## src/rtl/button_debounce_multi.sv

```systemverilog
// button_debounce_multi: N-channel button synchroniser, debouncer and press/release/long/repeat pulse generator
module button_debounce_multi #(
  parameter int unsigned      N_CH            = 4,
  parameter int unsigned      DEBOUNCE_CYCLES = 1_000_000,
  parameter int unsigned      HOLD_CYCLES     = 50_000_000,
  parameter int unsigned      REPEAT_CYCLES   = 10_000_000,
  parameter bit               REPEAT_EN       = 1'b1,
  parameter logic [N_CH-1:0]  ACTIVE_LOW      = '0
) (
  input  logic            clk,
  input  logic            rst_n,
  input  logic [N_CH-1:0] btn_raw,
  output logic [N_CH-1:0] btn_level,
  output logic [N_CH-1:0] btn_press,
  output logic [N_CH-1:0] btn_rel,
  output logic [N_CH-1:0] btn_long,
  output logic [N_CH-1:0] btn_rpt
);
  localparam int unsigned DW   = $clog2(DEBOUNCE_CYCLES + 1);
  localparam int unsigned HMAX = (HOLD_CYCLES > REPEAT_CYCLES) ? HOLD_CYCLES : REPEAT_CYCLES;
  localparam int unsigned HW   = $clog2(HMAX + 1);
  localparam logic [DW-1:0] D_TC = DW'(DEBOUNCE_CYCLES - 1);
  localparam logic [HW-1:0] H_TC = HW'(HOLD_CYCLES - 1);
  localparam logic [HW-1:0] R_TC = HW'(REPEAT_CYCLES - 1);

  typedef enum logic [1:0] {IDLE, PRESSED, HELD} state_t;

  logic [N_CH-1:0] sync1_q, sync2_q;

  // two-flop synchroniser with per-channel polarity correction ahead of it
  always_ff @(posedge clk or negedge rst_n) begin
    if (!rst_n) begin
      sync1_q <= '0;
      sync2_q <= '0;
    end else begin
      sync1_q <= btn_raw ^ ACTIVE_LOW;
      sync2_q <= sync1_q;
    end
  end

  for (genvar g = 0; g < N_CH; g++) begin : g_ch
    logic [DW-1:0] dcnt_q, dcnt_d;
    logic [HW-1:0] hcnt_q, hcnt_d;
    state_t        st_q, st_d;
    logic          level_q, level_d, press_q, rel_q, long_q, long_d, rpt_q, rpt_d;
    logic          rise, fall;

    // debounce: level flips only after DEBOUNCE_CYCLES consecutive disagreeing samples
    always_comb begin
      level_d = level_q;
      dcnt_d  = '0;
      if (sync2_q[g] != level_q) begin
        if (dcnt_q == D_TC) level_d = ~level_q;
        else                dcnt_d  = dcnt_q + 1'b1;
      end
    end

    assign rise = level_d & ~level_q;
    assign fall = ~level_d & level_q;

    // hold/repeat FSM; a release wins over a terminal count landing in the same cycle
    always_comb begin
      st_d   = st_q;
      hcnt_d = hcnt_q;
      long_d = 1'b0;
      rpt_d  = 1'b0;
      if (fall) begin
        st_d   = IDLE;
        hcnt_d = '0;
      end else begin
        case (st_q)
          IDLE: if (rise) begin
            st_d   = PRESSED;
            hcnt_d = '0;
          end
          PRESSED: if (hcnt_q == H_TC) begin
            long_d = 1'b1;
            st_d   = HELD;
            hcnt_d = '0;
          end else hcnt_d = hcnt_q + 1'b1;
          HELD: if (!REPEAT_EN) hcnt_d = '0;
          else if (hcnt_q == R_TC) begin
            rpt_d  = 1'b1;
            hcnt_d = '0;
          end else hcnt_d = hcnt_q + 1'b1;
          default: begin
            st_d   = IDLE;
            hcnt_d = '0;
          end
        endcase
      end
    end

    // per-channel state, counters and registered pulse outputs
    always_ff @(posedge clk or negedge rst_n) begin
      if (!rst_n) begin
        dcnt_q  <= '0;
        hcnt_q  <= '0;
        st_q    <= IDLE;
        level_q <= 1'b0;
        press_q <= 1'b0;
        rel_q   <= 1'b0;
        long_q  <= 1'b0;
        rpt_q   <= 1'b0;
      end else begin
        dcnt_q  <= dcnt_d;
        hcnt_q  <= hcnt_d;
        st_q    <= st_d;
        level_q <= level_d;
        press_q <= rise;
        rel_q   <= fall;
        long_q  <= long_d;
        rpt_q   <= rpt_d;
      end
    end

    assign btn_level[g] = level_q;
    assign btn_press[g] = press_q;
    assign btn_rel[g]   = rel_q;
    assign btn_long[g]  = long_q;
    assign btn_rpt[g]   = rpt_q;
  end
endmodule

```

## config.mk

```make
export PLATFORM = asap7
export DESIGN_NAME = button_debounce_multi
export DESIGN_NICKNAME = d
export VERILOG_FILES = /design/src/rtl/button_debounce_multi.sv
export SDC_FILE = /design/constraint.sdc
export NUM_CORES = 1
export LEC_CHECK = 0
export CAP_MARGIN = 20
export CORE_ASPECT_RATIO = 1.2
export CORE_MARGIN = 1
export CORE_UTILIZATION = 45
export CORNER = TC
export DETAILED_ROUTE_END_ITERATION = 12
export DONT_BUFFER_PORTS = 1
export PLACE_DENSITY = 0.63
export SKIP_LAST_GASP = 1
export SLEW_MARGIN = 20
export SYNTH_ARGS = -nofsm -noshare
export SYNTH_HDL_FRONTEND = slang
export SYNTH_SLANG_ARGS = --single-unit
export TNS_END_PERCENT = 5
```

## constraint.sdc

```tcl
# times in ps, capacitances in fF
create_clock -name clk -period 636 [get_ports clk]
set_clock_uncertainty 20 [all_clocks]
set_input_delay 127.2 -clock clk [delete_from_list [all_inputs] [get_ports clk]]
set_output_delay 127.2 -clock clk [all_outputs]
set_load 2 [all_outputs]
```

==> impl_results.md <==
- Main combinational cell family by area after synthesis: simple AND/OR/NAND/NOR gates
- Max-slew violations: 34
- GRT Total Usage: 7.44%
- GP Congestion: 0.526
- Drt pass-1 iters: 4
- M3 usage: 15.5%
- CTS H-tree depth: 1
- Post-synthesis compound-gate area fraction: 8.54%
- Status: complete, but fails checks
- Clk slew on worst S/H paths: 15 ps
- Sink Count: 220
- IO Count: 26
- Synth top area share: 51.4%
- CTS root buf: BUFx4
- Total negative slack for setup checks: 0 ps
- Gr busiest metal: M2
- Crit Path Max Fanout: 25
- Design internal power: 0.000475 W
- Syn. warnings: 1
- Post-Route Utilization: 51.3%
- GR Overflow Total: 0
- RSZ-0062 raised after global routing: false
- Async set-reset flop share out of synthesis: 100%
- Arrival @ worst endpoint: 562 ps
- Port bufs: 0
- Reg power frac: 36.0%
- Fin crit period: 489 ps
- Setup CP Type: reg -> reg
- Nature of the critical path startpoint: flip-flop
- Core area: 355 sq um
- M2 Usage GRT: 17.7%
- CP required: 709 ps
- Synth Register Bits: 220
- M4 Use GR: 1.58%
- DPL Wire Length: 1.72 mm
- Synthesized-area fraction occupied by adder cells: 0%
- Setup violations, final: 0
- Routed Antenna Nets: 0
- Synth cell types: 29
- Achievable frequency: 2.04 GHz
- Post-synth top area cell: DFFASRHQNx1
- Combinational cell fraction of total power: 4.2%
- Sw power: 0.000171 W
- Global-route wire length before repair: 4.46 mm
- Largest net degree at the start of global routing: 138
- TritonCTS clock tree: built
- Layout area overhead: 12.2%
- Power Dens Cells: 3550 mW/mm^2
- Vias per cell: 7.13
- Die ar.: 441 sq um
- Number of setup buffers added after CTS: 0
- DR vias: 10400
- Netlist Area Pre-Place: 162 sq um
- Diodes inserted: 0
- Leakage: 124 nW
- Max cap viols: 0
- Final Hold Fails: 0
- Worst-Skew Late Latency: 100 ps
- Drt total wl: 2.66 mm
- Die Width: 19.3 microns
- TritonCTS Buffers: 27
- Initial DRC Count: 353
- # DRC: 0
- Nets@finish: 1298
- Worst hold path class: in -> async
- Vias in the first global route: 9583
- Top FF cell, synth: DFFASRHQNx1
- Failing checks: max-slew violations
- Crit end category: flip-flop
- Top cells by count, synth: DFFASRHQNx1, AND3x1, NAND2x1
- Post-CTS Hold Fix Bufs: 6
- Count leader, synth: DFFASRHQNx1
- Fraction of layout cells with a size suffix above 1: 16.8%
- Site Rows: 76
- Max IR drop VDD: 1.23 mV
- Starting Density: 45.7%
- Final period utilization: 76.9%
- Post-synthesis xor/xnor area fraction: 3.77%
- Top area cells in the synthesized netlist: DFFASRHQNx1, AND3x1, NAND2x1
- Die Ht: 22.8 microns
- Simple-gate share of the synthesized area: 31.4%
- Syn Inst Count: 1079
- Slew @ Worst Pin: 335 ps
- WL/cell: 1.82 microns
- Post-synthesis sequential area ratio: 51.4%
- Clk pwr share: 59.8%
- Mean post-synth cell area: 0.150 sq um
- Switch share: 26.5%
- Worst slew margin: -4.59%
- Max Root-Sink Buffers: 3
critical path, cell delays in order, from the launching register on:
cell and delay (ps):
DFFASRHQNx1 76, OR5x1 74, NOR2x1 15, AND5x1 57, INVx1 27, OR3x1 50
AO21x1 82, OA211x2 75
power groups by stage:
| stage | Sequential [W] | Clock (W) | Combinational [W] |
|---|---|---|---|
| 4_1_cts | 0.000233 | 0.000393 | 0.0000266 |
| 2_1_floorplan | 0.000238 | 0 | 0.0000173 |
| 5_1_grt | 0.000232 | 0.000407 | 0.0000297 |
| 6_report | 0.000233 | 0.000387 | 0.0000272 |
| 3_5_place_dp | 0.000238 | 0 | 0.0000177 |
| 3_3_place_gp | 0.000238 | 0 | 0.0000177 |
sequential cells by signal (all words and copies together) (netlist names):
| signal | flops |
|---|---|
| g_ch.dcnt_q | 80 |
| g_ch.hcnt_q | 104 |
| g_ch.level_q | 4 |
| g_ch.long_q | 4 |
| g_ch.press_q | 4 |
| g_ch.rel_q | 4 |
| g_ch.rpt_q | 4 |
| g_ch.st_q | 8 |
| sync1_q | 4 |
| sync2_q | 4 |
final timing paths:
path	endpoint	startpoint	slack [ps]	cells after the start
min reg2reg	sync2_q[3]	sync1_q[3]	23	1
min in group clk	sync2_q[3]	sync1_q[3]	23	1
min	g_ch[3].dcnt_q[15]	rst_n	3	1
max reg2reg	g_ch[1].hcnt_q[16]	g_ch[1].dcnt_q[0]	147	7
max in group asynchronous	g_ch[0].dcnt_q[4]	rst_n	474	1
max	g_ch[1].hcnt_q[16]	g_ch[1].dcnt_q[0]	147	7
through the flow:
step	total power, W	cell area (sq um)	cells	hold WS (ps)	worst slack (ps)
detailed placement	0.000256	173	1405	27.4	153
global route	0.000669	182	1463	15.1	132
CTS	0.000652	182	1459	2.17	151
global placement	0.000256	173	1403	26.9	160
finish	0.000647	182	1463	3.17	147
floorplan	0.000255	172	1298	26.6	199
metal layers:
metal / vias up / wire, microns
M7: - / 0
M6: 0 / 0
M5: 0 / 55
M4: 49 / 161
M3: 381 / 1360
M2: 6045 / 1080
M1: 3963 / -
kinds of logic after synthesis:
logic type | Yosys count
compound gates | 123
flops | 220
buf+inv | 147
simple gates | 550
xor+xnor | 38
other cells | 1
layout by cell type, fill, tap and decap left out, types with 24 or more instances in the layout:
| cell | netlist | routed |
|---|---|---|
| OR4x1 | 49 | 49 |
| AO21x1 | 24 | 24 |
| AND2x2 | 47 | 47 |
| OA211x2 | 26 | 26 |
| OAI21x1 | 51 | 51 |
| XOR2x2 | 28 | 28 |
| NOR2x1 | 28 | 28 |
| DFFASRHQNx1 | 220 | 220 |
| OR2x2 | 39 | 39 |
| OR5x1 | 29 | 29 |
| OR3x1 | 79 | 79 |
| BUFx8 | 0 | 39 |
| NAND2x1 | 100 | 100 |
| INVx1 | 98 | 98 |
| AND3x1 | 135 | 135 |
| AND4x1 | 25 | 25 |
| TIEHIx1 | 1 | 220 |
layout make-up:
class | count | area (sq um)
clock buffer | 48 | 8.02
fill | 1818 | 173
inverter | 98 | 4.29
multi-input combinational | 711 | 70.8
sequential | 220 | 83.4
tap | 152 | 4.43
tie | 220 | 9.62
timing repair buffer | 14 | 1.40
No activity file was read; power rests on OpenSTA's default activity.
